## src/rtl/sram_8x8_sync.sv

```systemverilog
// sram_8x8_sync: 8x8 single-port synchronous RAM.
// Registered read port with a read-valid strobe and write-first collisions.
module sram_8x8_sync #(
  parameter int                DATA_W    = 8,
  parameter int                ADDR_W    = 3,
  parameter logic [DATA_W-1:0] RESET_VAL = '0
) (
  input  logic              clk,
  input  logic              rst_n,
  input  logic [DATA_W-1:0] data_in,
  input  logic              wr,
  input  logic              rd,
  input  logic [ADDR_W-1:0] addr,
  output logic [DATA_W-1:0] data_out,
  output logic              rd_valid
);

  localparam int DEPTH = 1 << ADDR_W;

  logic [DATA_W-1:0] r_mem [DEPTH];
  logic [DATA_W-1:0] r_dout;
  logic              r_vld;
  logic [DATA_W-1:0] w_rdata;

  // Write-first: a colliding write forwards its data to the read port.
  assign w_rdata = wr ? data_in : r_mem[addr];

  // Storage array: cleared on reset, otherwise written on wr.
  always_ff @(posedge clk) begin
    if (!rst_n) begin
      for (int i = 0; i < DEPTH; i++)
        r_mem[i] <= RESET_VAL;
    end else if (wr) begin
      r_mem[addr] <= data_in;
    end
  end

  // Read port: data register holds between reads, valid pulses per read.
  always_ff @(posedge clk) begin
    if (!rst_n) begin
      r_dout <= RESET_VAL;
      r_vld  <= 1'b0;
    end else begin
      r_vld <= rd;
      if (rd)
        r_dout <= w_rdata;
    end
  end

  assign data_out = r_dout;
  assign rd_valid = r_vld;

endmodule

```

## config.mk

```make
export PLATFORM = ihp-sg13g2
export DESIGN_NAME = sram_8x8_sync
export DESIGN_NICKNAME = d
export VERILOG_FILES = /design/src/rtl/sram_8x8_sync.sv
export SDC_FILE = /design/constraint.sdc
export NUM_CORES = 1
export LEC_CHECK = 0
export ABC_AREA = 1
export BUFFER_PORTS_ARGS = -buffer_cell sg13g2_buf_2
export CAP_MARGIN = 30
export CELL_PAD_IN_SITES_DETAIL_PLACEMENT = 0
export CELL_PAD_IN_SITES_GLOBAL_PLACEMENT = 1
export CORE_MARGIN = 24
export CORE_UTILIZATION = 48
export DETAILED_ROUTE_END_ITERATION = 10
export MAX_ROUTING_LAYER = Metal4
export PLACE_DENSITY_LB_ADDON = 0.1
export SLEW_MARGIN = 15
export SYNTH_ARGS = -nofsm -noshare
export SYNTH_HDL_FRONTEND = slang
export SYNTH_SLANG_ARGS = --single-unit
```

## constraint.sdc

```tcl
create_clock -name clk -period 0.8 [get_ports clk]
set_input_delay 0.04 -clock clk [delete_from_list [all_inputs] [get_ports clk]]
set_output_delay 0.04 -clock clk [all_outputs]
set_load 0.03 [all_outputs]
```

Yosys cells after proc, flatten, opt, wreduce, memory -nomap -nowiden
Memories as Yosys holds them, arrays and structs flattened. A register that Yosys moved wholly into a read port is not among the register bits.
Cells that the tools add are included.
W data, S select, Z words.
Cells by class
  multiplexer cells: 7
  reductions and logical operators: 2
Operator list (number)
  $mux W8: 1
  $reduce_or A8 Y1: 1
  $mux W1: 5
  $mux W3: 1
  $logic_not A1 Y1: 1
Word-level totals
  register bits: 1
  bits in writable memories: 64
  memories: 1
Memory list
  r_mem: depth 8, bits a word 8, rd ports 1, clocked after memory_dff 1, write ports 8, RTL line 20  | logic [DATA_W-1:0] r_mem [DEPTH];

Longest topological paths before layout
Gate-level depths: netlist of the first run.
  depth after elaboration: 5
  gate-level depth with buffers: 8
  depth with buffers taken out: 8

Least setup slack after synthesis of the first run
No wires, ideal clock.
  path type: input-to-reg
  from: in wr
  to: mem r_mem[0][5]
  library setup time: 0.125 ns
  arrival: 0.604 ns
  path slack: 0.071 ns
  stages: 8
  buffers on the path: 3
  path through: buf_8 nand2_2 inv_4 nand3_1 buf_4 buf_8 nand3_1 o21ai_1
RTL lines
  start, declared: RTL line 11  | input logic wr,
  end, declared: RTL line 20

==> impl_summary.md, run 1 <==
Synthesis
Counting every instance in the synthesized netlist gives roughly 410. The top-area cell type share of the netlist area is 54.4%. The sequential cell area fraction in the yosys report is 54.4%. The flop and latch count out of synthesis is between 70 and 80.

In this run the cell area of the synthesized design comes to 6570 sq um. For this run, the number of Yosys warnings is 1. The number of distinct library cells after synthesis is 18. The average instance in the mapped netlist occupies 15.9 sq um. sg13g2_dfrbpq_1 takes more of the synthesized area than any other cell. After synthesis, the cell types taking the most area are sg13g2_dfrbpq_1 54%, sg13g2_nand2_1 12%, sg13g2_o21ai_1 9.9%, sg13g2_nand3_1 9.5%, sg13g2_buf_8 2.9%.

STA
In the finished design, the share of the clock period the worst path needs comes to 92.5%. The final max-slew violation count was 0. The achievable frequency is between 1 and 1.5 GHz. The final-report setup violation count is 0. The worst clock skew on the final layout is between 5 and 6 ps. The slew at the pin with the worst max-slew slack is 317 ps. Setup repair after global routing left no endpoint under its margin.

The worst hold margin is 88.1 ps. The number of hold-slack violations in the final timing report is 0. The max-fanout violation count came to 1. In the final timing run, aggregate negative setup slack is 0 ps. The post-layout minimum cycle time is ~740 ps. The normalized max-slew margin is 87.4%.

Floorplanning
The x dimension of the die is 165 microns. The floorplan step defined a die boundary enclosing 27200 sq um. For this configuration, the core starts out at a cell density of approximately half. The number of top-level pins is 24. The flow inserted 0 tap cells. The floorplan step defined a core boundary enclosing between 10000 and 15000 sq um. Row generation in the floorplan step produced 30 rows. The y dimension of the die is approximately 160 microns.

Critical path
Data arrives at the worst endpoint at roughly 950 ps. The cell family contributing the most delay on the critical path is simple AND/OR/NAND/NOR gates. The worst reg2reg path startpoint is r_mem[5][0]. Of all nets on the critical path, the largest fanout is 2. The cell at the slowest stage of the critical path is sg13g2_dfrbpq_1.

The beginning of the critical path is r_mem[5][0]. On the worst path, the slowest cell contributes a delay of 180 ps. The data required time at the worst endpoint is 1010 ps.

The kind of capture point of the worst setup path is a flip-flop. Walking the worst path, the cells encountered are nand3_1 > nand2_1 > nor2_1 > nand2_1 > nand2_1 > a21oi_1. The worst setup path is launched from a flip-flop. The classification of the worst setup path is reg2reg. Together, buffers and inverters on the worst path number 0.

The dominant cell type by count on the critical path is sg13g2_nand2_1.

Clock tree
The library cell used as clock root buffer is sg13g2_buf_4. The post-CTS clock slew at the launch and capture registers of the worst setup and hold paths is approximately 30 ps. The clock network latency to the later pin of the worst-skew pair is 330 ps. The H-tree level count is 4.

Counting along the longest clock path gives a buffer depth of 2. TritonCTS built the clock tree. In this run the post-CTS setup repair buffer count came out at 0.

The number of clock sinks is 73. The number of clock buffers added by TritonCTS is 17.

Route
The routed wire length per instance is approximately 24 microns. Wires add up to 13800 microns. The post-detailed-route count of antenna-violating nets is 0. The highest signal layer in the routed design is Metal4. After detailed routing, the number of remaining DRC violations is 0. The per-cell via count in the routed design is approximately 5.6. The first routing iteration left 147 violations. Summed over all nets, wire length on Metal4 after detailed routing comes to between 500 and 600 microns. The Metal2 wire length is 6840 microns.

Across all layers, the routed design uses 3209 vias. After detailed routing, the Metal3 layer carries 6380 microns of wire. The first detailed-routing pass took 4 iterations.

Final layout
The share of final-layout standard cells stronger than drive strength 1 is between 10% and 20%. The net count of the finished layout is 582. The antenna diode count is 0. Summing all non-filler instances in the final layout gives an area of 8140 sq um. Leaving out fill and tap cells, the most frequent cell in the layout is sg13g2_nand2_1. The area overhead of the layout relative to synthesis is 24.0%. In the layout the commonest cells are 108 x sg13g2_nand2_1, 73 x sg13g2_tiehi, 72 x sg13g2_o21ai_1.

Place
After detailed placement, the total cell area comes to 7540 sq um. The congestion estimate from routability-driven global placement came to ~0.58. The count of buffers added on input and output ports is 23. The sum of net half-perimeters after detailed placement is 10300 microns.

Global routing
The wire length of the first global-routing pass is ~21000 microns. The via count of the first global-routing pass is 3267. The largest net degree at the start of global routing is 17.

Global routing finished with a remaining overflow of 0. The initial antenna violation count came to 0. Global routing used 9.93% of the available tracks.

Power
For this design the ratio of total power to cell area is 993 nW/um^2. In this run the static leakage power is 363 nW. The worst ir drop on vdd is 0.0153 V.

Run status
The flow ran to the end, but the final reports show violations. The checks that failed: max-fanout violations.

Worst hold path
The beginning of the worst hold path is wr. The kind of path behind the tightest hold check is in2reg.

Job
The tool flagged a number of max-cap violations equal to 0.
-- synthesized netlist by cell type, drive strengths merged --
library cell    n
nand2         118
dfrbpq         73
o21ai          72
nand3          69
buf            21
nor2           21
a21oi          20
inv            15
nor3            2
tiehi           1
-- cells by family after synthesis --
kind of cell / Yosys count / share of synthesized area (%)
buffers and inverters: 36 / 6.41
flip-flops: 73 / 54.4
AND/OR/NAND/NOR: 210 / 26.0
AO/OA/AOI/OAI: 92 / 13.0
other: 1 / 0.110
-- power by group --
group          switching (mW)  total, mW  internal (mW)
combinational           0.318      0.478          0.160
sequential             0.0311       5.08           5.05
clock                   0.997       2.53           1.53
-- timing repair --
action,4_1_cts,5_1_grt
resized for setup,0,9
setup endpoints to repair,0,4
hold buffers,9,0
hold endpoints to repair,9,0
-- area by class of cell --
cell class / instances / area, sq um
repair buffers: 85 / 925
multi-input cells: 302 / 2590
flip-flops and latches: 73 / 3580
fillers: 693 / 5080
clock inverters: 7 / 38.1
tie cells: 73 / 530
clock buffers: 17 / 392
inverters: 15 / 90.7
-- routing by layer --
metal,vias to the layer above,global-route usage [%]
Metal5,-,-
Metal4,0,0
Metal3,77,11.6
Metal2,1441,17.7
Metal1,1691,-
-- per-stage QoR --
stage	util [%]	setup WS, ps	power (mW)	cells
global placement	57.0	-127	5.57	539
detailed placement	57.0	-133	5.57	539
floorplan	-	71.2	5.39	484
CTS	61.4	58.4	8.13	572
global route	61.6	2.00	8.35	572
finish	61.6	60.0	8.09	572
-- path summary, 6_finish.rpt --
kind,to,slack [ps],cells after the start
worst max-delay path,data_out[0],60,6
worst min-delay path,r_mem[7][3],90,5
worst max register to register,data_out[0],60,6
worst min register to register,r_mem[2][6],290,2
-- sequential cells by signal, summed over array words and instances (netlist names) --
register	cells
rd_valid	1
r_mem	64
data_out	8
-- worst reg2reg max path, delay by kind of cell (launching register included) --
family	cells	stage delay, ps
flip-flops	1	180
AND/OR/NAND/NOR	5	360
AO/OA/AOI/OAI	1	70
Note: power is estimated with default switching activity, not from simulation.
==> run 2, diff against run 1 <==
--- a/config.mk
+++ b/config.mk
@@ -6,14 +6,13 @@
 export NUM_CORES = 1
 export LEC_CHECK = 0
 export ABC_AREA = 1
-export BUFFER_PORTS_ARGS = -buffer_cell sg13g2_buf_2
 export CAP_MARGIN = 30
 export CELL_PAD_IN_SITES_DETAIL_PLACEMENT = 0
 export CELL_PAD_IN_SITES_GLOBAL_PLACEMENT = 1
 export CORE_MARGIN = 24
-export CORE_UTILIZATION = 48
+export CORE_UTILIZATION = 50
 export DETAILED_ROUTE_END_ITERATION = 10
-export MAX_ROUTING_LAYER = Metal4
+export DONT_BUFFER_PORTS = 1
 export PLACE_DENSITY_LB_ADDON = 0.1
 export SLEW_MARGIN = 15
 export SYNTH_ARGS = -nofsm -noshare
==> impl_summary.md, run 2 (synthesis gave the netlist of run 1 again) <==
Floorplanning
The core outline area is 12500 sq um (-5.3%). The y dimension of the die came to 163 microns (-1.4%). The area of the die is 26400 sq um (-2.8%).

The initial core utilization is 52.4% (+2.8 points). The number of well taps is 0 (unchanged). The x dimension of the die was 163 microns (-1.4%).

The number of top-level pins came to 24 (unchanged). The number of rows in the core area is 29 (-3.3%).

Place
The count of buffers inserted at the top-level ports is 0 (-100%). The routability congestion estimate is 0.502 (-13%). The sum of net half-perimeters after detailed placement is 9620 microns (-6.6%).

Critical path
The critical path data arrival time is 960 ps (about the same). The dominant cell type by count on the critical path is sg13g2_a21oi_1. Traced cell by cell, the critical path runs through dlygate4sd3_1 > buf_1 > inv_2 > a21oi_1 > a21oi_1. The delay of the slowest cell on the worst path is 380 ps (+200 ps). The worst register-to-register path begins at r_mem[1][5].

The endpoint identified for the worst register-to-register timing path is data_out[5]. The worst setup path is of the in2reg kind. The kind of capture point of the worst setup path is a flip-flop.

The startpoint type of the worst setup path is an input pin. The worst reg-to-reg setup slack is 80 ps (+20 ps). The worst-case reg-to-reg path depth came to 6 (unchanged). The data required time at the worst endpoint is 1010 ps (about the same). The cell at the slowest stage of the critical path is sg13g2_dlygate4sd3_1.

The maximum fanout count along the critical path is 8 (+6).

Route
The via total after detailed routing is 3091 (-3.7%). The post-detailed-route DRC marker count is 0 (unchanged). The routed wire length per instance is 25.0 microns (+3.7%). The per-cell via count in the routed design is 5.76 (+2.6%). The total wirelength of the detailed-routed design was 13400 microns (-2.7%).

The number of iterations in the first detailed-routing pass is 4 (unchanged). The starting DRC count in detailed routing is 176 (+20%). The post-detailed-route count of antenna-violating nets is 0 (unchanged).

STA
The aggregate negative setup slack was 0 ps (unchanged). The normalized max-slew margin is 89.1% (+1.8 points). The final max-slew violation count is 0 (unchanged). The max-fanout violation count is 2 (+1).

The post-layout minimum cycle time is 749 ps (+9.40 ps). The worst clock skew on the final layout is 2.35 ps (-3.23 ps). The achievable frequency is 1.33 GHz (-1.3%). Setup repair after global routing left no endpoint under its margin. The slew at the pin with the worst max-slew slack is 273 ps (-44.3 ps). The final-report setup violation count came to 0 (unchanged). The number of hold-slack violations in the final timing report is 0 (unchanged). The period utilization is 93.7% (+1.2 points).

Final layout
The count of filler cells inserted in the layout is 700 (+1.0%). The register with the highest flop count is r_mem. The most frequent standard cell in the layout excluding fill and tap cells is sg13g2_nand2_1. The multi-input combinational cell area is 2570 sq um (-0.77%).

The antenna diode count is 0 (unchanged). The sequential cell area came to 3580 sq um (-0.15%). Compared with the post-synthesis result, the final layout area differs by 19.1%. The number of flip-flops in the largest register came to 64 (unchanged).

The share of final-layout standard cells stronger than drive strength 1 came to 10.1% (-6.7 points). In the layout the commonest cells are 111 x sg13g2_nand2_1, 73 x sg13g2_dfrbpq_1, 73 x sg13g2_tiehi. The net count of the finished layout is 547 (-6.0%).

Power
The power density of the placed cells is 1030 nW/um^2 (+3.3%). The part of the total power dissipated in sequential elements is 63.3% (+0.5 points). The leakage power figure is 325 nW (-10%). The total power was 8.03 mW (-0.75%).

The internal power contribution is 6.71 mW (-0.45%). The fraction of power consumed by combinational cells is 5.2% (-0.7 points). The worst ir drop on vdd is 0.0127 V (-17%). The switching power as a share of total power was 16.4% (-0.26 points). The clock network fraction of design power is 31.5% (+0.2 points).

The net switching power is 1.32 mW (-2.3%).

Job
The number of max-capacitance violations reported was 0 (unchanged).

Run status
The checks that failed: max-fanout violations. The flow ran to the end, but the final reports show violations.

Worst hold path
The kind of path behind the tightest hold check is in2reg. The number of cells traversed by the worst hold path is 3 (-2). The worst hold path terminates at r_mem[1][7]. In this run the most critical hold path is launched from addr[0].

Clock tree
The number of buffers on the longest clock path is 2 (unchanged). The post-CTS setup buffer count is 0 (unchanged). The clock tree from TritonCTS is done. The root buffer cell chosen for the clock tree is sg13g2_buf_4. The H-tree level count is 4 (unchanged). The number of CTS-inserted buffers was 17 (unchanged). The post-CTS clock slew at the launch and capture registers of the worst setup and hold paths is 30 ps (about the same).

The number of clock sinks is 73 (unchanged). The clock network latency to the later pin of the worst-skew pair is 330 ps (about the same).

Global routing
The global router's overall resource usage is 7.31% (-2.6 points). The initial antenna violation count is 0 (unchanged). The via count of the first global-routing pass is 3267 (unchanged). The largest net degree at the start of global routing is 44 (+27). The sum of overflow across all layers after global routing is 0 (unchanged).

The wire length of the first global-routing pass is 21500 microns (+1.8%).
==> run 2: cell types whose count changed in the layout (fill, tap and decap cells not counted), moves of 3 or more <==
cell	before	now
sg13g2_buf_1	26	22
sg13g2_buf_2	35	7
sg13g2_buf_4	10	3
sg13g2_dfrbpq_1	70	73
sg13g2_dfrbpq_2	3	0
sg13g2_dlygate4sd3_1	9	13
sg13g2_nand2_1	108	111
sg13g2_nand2_2	10	7
==> run 2: critical path, delay by kind of cell <==
kind | cells | cell delay, ps
AOI/OAI and AO/OA | 2 | 210
buffers and inverters | 3 | 710
==> run 2: cell type report <==
type | instances | share of cell area [%]
sequential | 73 | 45.7
clock inverter | 7 | 0.487
multi-input combinational | 302 | 32.8
tie | 73 | 6.77
clock buffer | 17 | 5.01
inverter | 15 | 1.18
timing repair buffer | 50 | 8.02
==> run 2: worst max-delay path by stage <==
stage / from / to / slack [ps] / depth (start not counted)
2_1_floorplan: wr / r_mem[0][5] / 70 / 8
3_3_place_gp: addr[1] / r_mem[0][6] / -60 / 6
3_5_place_dp: addr[1] / r_mem[0][4] / -80 / 5
4_1_cts: rd / rd_valid / 20 / 4
5_1_grt: r_mem[5][0] / data_out[0] / 3 / 6
6_report: rd / data_out[2] / 50 / 5
==> run 2: routing by layer <==
metal / vias to the layer above / GRT usage (%) / routed length [microns]
Metal1: 1618 / - / -
Metal2: 1392 / 18.5 / 7120
Metal3: 76 / 11.6 / 5780
Metal4: 5 / 0 / 481
Metal5: - / 0 / 34
==> run 2: what timing repair did <==
action / 4_1_cts / 5_1_grt
endpoints found under the setup margin: 0 / 8
hold buffers: 11 / 3
hold endpoints to repair: 73 / 40
resized for setup: 0 / 2
==> run 2: through the flow <==
stage	hold WS [ps]	area, sq um	worst slack, ps	utilization [%]	cells
finish	3.79	7820	50.6	62.5	537
global route	9.93	7820	2.67	62.5	537
CTS	-196	7730	19.7	61.8	533
detailed placement	127	7120	-79.8	56.9	498
global placement	126	7120	-55.4	56.9	498
floorplan	193	7090	71.2	-	484
==> run 2: power by group through the flow <==
stage	Combinational (mW)	Clock [mW]	Sequential (mW)
after floorplan	0.246	0	5.14
after global placement	0.327	0	5.13
after detailed placement	0.330	0	5.13
after global routing	0.464	2.73	5.08
final	0.415	2.53	5.08
after CTS	0.373	2.58	5.08
==> run 3, diff against run 2 <==
--- a/config.mk
+++ b/config.mk
@@ -13,7 +13,7 @@
 export CORE_UTILIZATION = 50
 export DETAILED_ROUTE_END_ITERATION = 10
 export DONT_BUFFER_PORTS = 1
-export PLACE_DENSITY_LB_ADDON = 0.1
+export PLACE_DENSITY = 0.94
 export SLEW_MARGIN = 15
 export SYNTH_ARGS = -nofsm -noshare
 export SYNTH_HDL_FRONTEND = slang
==> impl_summary.md, run 3 (synthesis gave the netlist of run 1 again) <==
Clock tree
The number of clock sinks is 73 (unchanged). The H-tree level count is 4 (unchanged). The post-CTS clock slew at the launch and capture registers of the worst setup and hold paths came to 30 ps (about the same).

The number of CTS-inserted buffers is 17 (unchanged). TritonCTS built the clock tree. The clock network latency to the later pin of the worst-skew pair came to 340 ps (about the same). The number of buffers on the longest clock path was 2 (unchanged).

The library cell used as clock root buffer is sg13g2_buf_4. The post-CTS setup buffer count is 0 (unchanged).

Worst hold path
The kind of path behind the tightest hold check is in2reg.

Final layout
In the layout the commonest cells are 112 x sg13g2_nand2_1, 73 x sg13g2_tiehi, 72 x sg13g2_o21ai_1, 72 x sg13g2_dfrbpq_1, 69 x sg13g2_nand3_1. The most frequent standard cell in the layout excluding fill and tap cells is sg13g2_nand2_1. The number of flip-flops in the largest register is 64 (unchanged). The final cell utilization of the core is 62.4% (-0.087 points).

The number of cells in the finished layout apart from fillers is 539 (+0.37%). The sequential cell area is 3580 sq um (about the same). The multi-input combinational cell area is 2560 sq um (-0.14%). The share of final-layout standard cells stronger than drive strength 1 is 9.28% (-0.78 points).

The net count of the finished layout is 549 (+0.37%). The antenna diode count is 0 (unchanged). The register with the highest flop count is r_mem. The post-route standard cell area excluding fillers came to 7810 sq um (-0.14%). The count of filler cells inserted in the layout is 651 (-7.0%).

The area growth from synthesis to layout is 19.0%.

Floorplanning
The number of rows in the core area is 29 (unchanged). The area of the die came to 26400 sq um (unchanged). The x dimension of the die is 163 microns (unchanged). The initial core utilization came to 52.4% (unchanged). The core outline area is 12500 sq um (unchanged). The y dimension of the die is 163 microns (unchanged). The number of top-level pins is 24 (unchanged). The number of well taps came to 0 (unchanged).

Global routing
The sum of overflow across all layers after global routing is 0 (unchanged). The via count of the first global-routing pass is 3074 (-5.9%). The largest net degree at the start of global routing is 44 (unchanged). The global router's overall resource usage is 6.89% (-0.42 points). The wire length of the first global-routing pass came to 20300 microns (-5.4%). The initial antenna violation count is 0 (unchanged).

STA
The achievable frequency is 1.35 GHz (+0.89%). The max-fanout violation count is 1 (-1). The number of hold-slack violations in the final timing report is 56 (+56).

The final-report setup violation count is 0 (unchanged). The worst hold margin was -186 ps (-190 ps). The worst clock skew on the final layout was 7.02 ps (+4.67 ps). The post-layout minimum cycle time is 743 ps (-6.63 ps). The period utilization came to 92.8% (-0.83 points). The slew at the pin with the worst max-slew slack is 234 ps (-38.4 ps).

The aggregate negative setup slack is 0 ps (unchanged). The normalized max-slew margin is 90.7% (+1.5 points). Setup repair after global routing left no endpoint under its margin.

The final max-slew violation count is 0 (unchanged). The slack of the critical path is 57.3 ps (+6.63 ps).

Critical path
The maximum fanout count along the critical path came to 2 (-6). The data required time at the worst endpoint came to 760 ps (-250 ps). The classification of the worst setup path is reg2out. The kind of capture point of the worst setup path is an output pin. The cell at the slowest stage of the critical path is sg13g2_dfrbpq_1. The buffers plus inverters on the worst setup path is 1 (-2).

Broken down by cell family, the worst path's largest delay share belongs to flip-flops. The critical path data arrival time was 700 ps (-260 ps). The delay of the slowest cell on the worst path is 200 ps (-180 ps). The critical path goes through buf_1. STA classifies the critical path startpoint as a flip-flop.

Place
The routability congestion estimate came to 0.488 (-2.9%). The sum of net half-perimeters after detailed placement was 9330 microns (-3.1%). The number of cells after detailed placement is 499 (+0.20%). The worst setup timing slack at the placement stage was -43.2 ps (+36.6 ps).

The cell area reported after detailed placement is 7130 sq um (about the same). The count of buffers inserted at the top-level ports is 0 (unchanged).

Route
The Metal2 wire length is 6800 microns (-4.5%). The via total after detailed routing is 3139 (+1.6%). The total wirelength of the detailed-routed design is 12700 microns (-5.6%).

The post-detailed-route count of antenna-violating nets is 0 (unchanged). The number of iterations in the first detailed-routing pass was 4 (unchanged). The starting DRC count in detailed routing is 188 (+6.8%). The highest signal layer in the routed design is Metal5. The post-detailed-route DRC marker count was 0 (unchanged).

The routed wire length per instance was 23.5 microns (-6.0%). The total length of routed Metal4 wires is 732 microns (+52%). The per-cell via count in the routed design is 5.82 (+1.2%). The Metal3 wire length was 5110 microns (-11%).

Run status
The final reports fail on negative hold slack, max-fanout violations. The flow ran to the end, but the final reports show violations.

Power
The clock network fraction of design power came to 31.6% (about the same). The switching power as a share of total power is 16.0% (-0.41 points). The fraction of power consumed by combinational cells is 4.8% (-0.4 points). The worst ir drop on vdd is 0.0106 V (-17%).

The leakage power figure is 335 nW (+2.8%). The part of the total power dissipated in sequential elements is 63.6% (+0.3 points). The power density of the placed cells is 1020 nW/um^2 (-0.34%). The net switching power is 1.28 mW (-3.0%). The internal power contribution is 6.71 mW (about the same).

The total power was 7.99 mW (-0.48%).

Job
The number of max-capacitance violations reported is 0 (unchanged).
run 3: path summary, 6_finish.rpt:
check / startpoint / to / slack, ps / depth (start not counted)
setup / recovery: data_out[7] / data_out[7] / 60 / 1
hold / removal: rst_n / data_out[0] / -190 / 2
setup reg to reg: r_mem[1][1] / data_out[1] / 70 / 6
hold reg to reg: r_mem[2][3] / r_mem[2][3] / 290 / 2
run 3: worst reg2reg max path: stages (launching register included):
cell and delay, ps:
sg13g2_dfrbpq_1 180, sg13g2_nand3_1 50, sg13g2_nand2_1 80, sg13g2_nor2_1 120, sg13g2_nand2_1 80, sg13g2_nand2_1 40, sg13g2_a21oi_1 60
run 3: cell type report:
| cell class | instances | share of cell area (%) |
|---|---|---|
| clock buffer | 17 | 5.02 |
| clock inverter | 7 | 0.488 |
| inverter | 15 | 1.18 |
| multi-input combinational | 302 | 32.8 |
| sequential | 73 | 45.8 |
| tie | 73 | 6.78 |
| timing repair buffer | 52 | 7.92 |
run 3: power groups by stage:
stage / clock network, mW / registers [mW] / logic (mW)
global route: 2.72 / 5.09 / 0.428
detailed placement: 0 / 5.13 / 0.320
floorplan: 0 / 5.14 / 0.246
global placement: 0 / 5.13 / 0.318
CTS: 2.57 / 5.08 / 0.379
finish: 2.52 / 5.08 / 0.384
run 3: timing repair:
item | CTS | global route
hold endpoints to repair | 73 | 56
gates resized for setup | 0 | 3
hold buffers | 16 | 2
setup endpoints to repair | 0 | 32
run 3: per-layer routing:
metal / GRT usage [%] / up-vias
Metal5: 0 / -
Metal4: 0 / 2
Metal3: 9.87 / 92
Metal2: 18.7 / 1429
Metal1: - / 1616
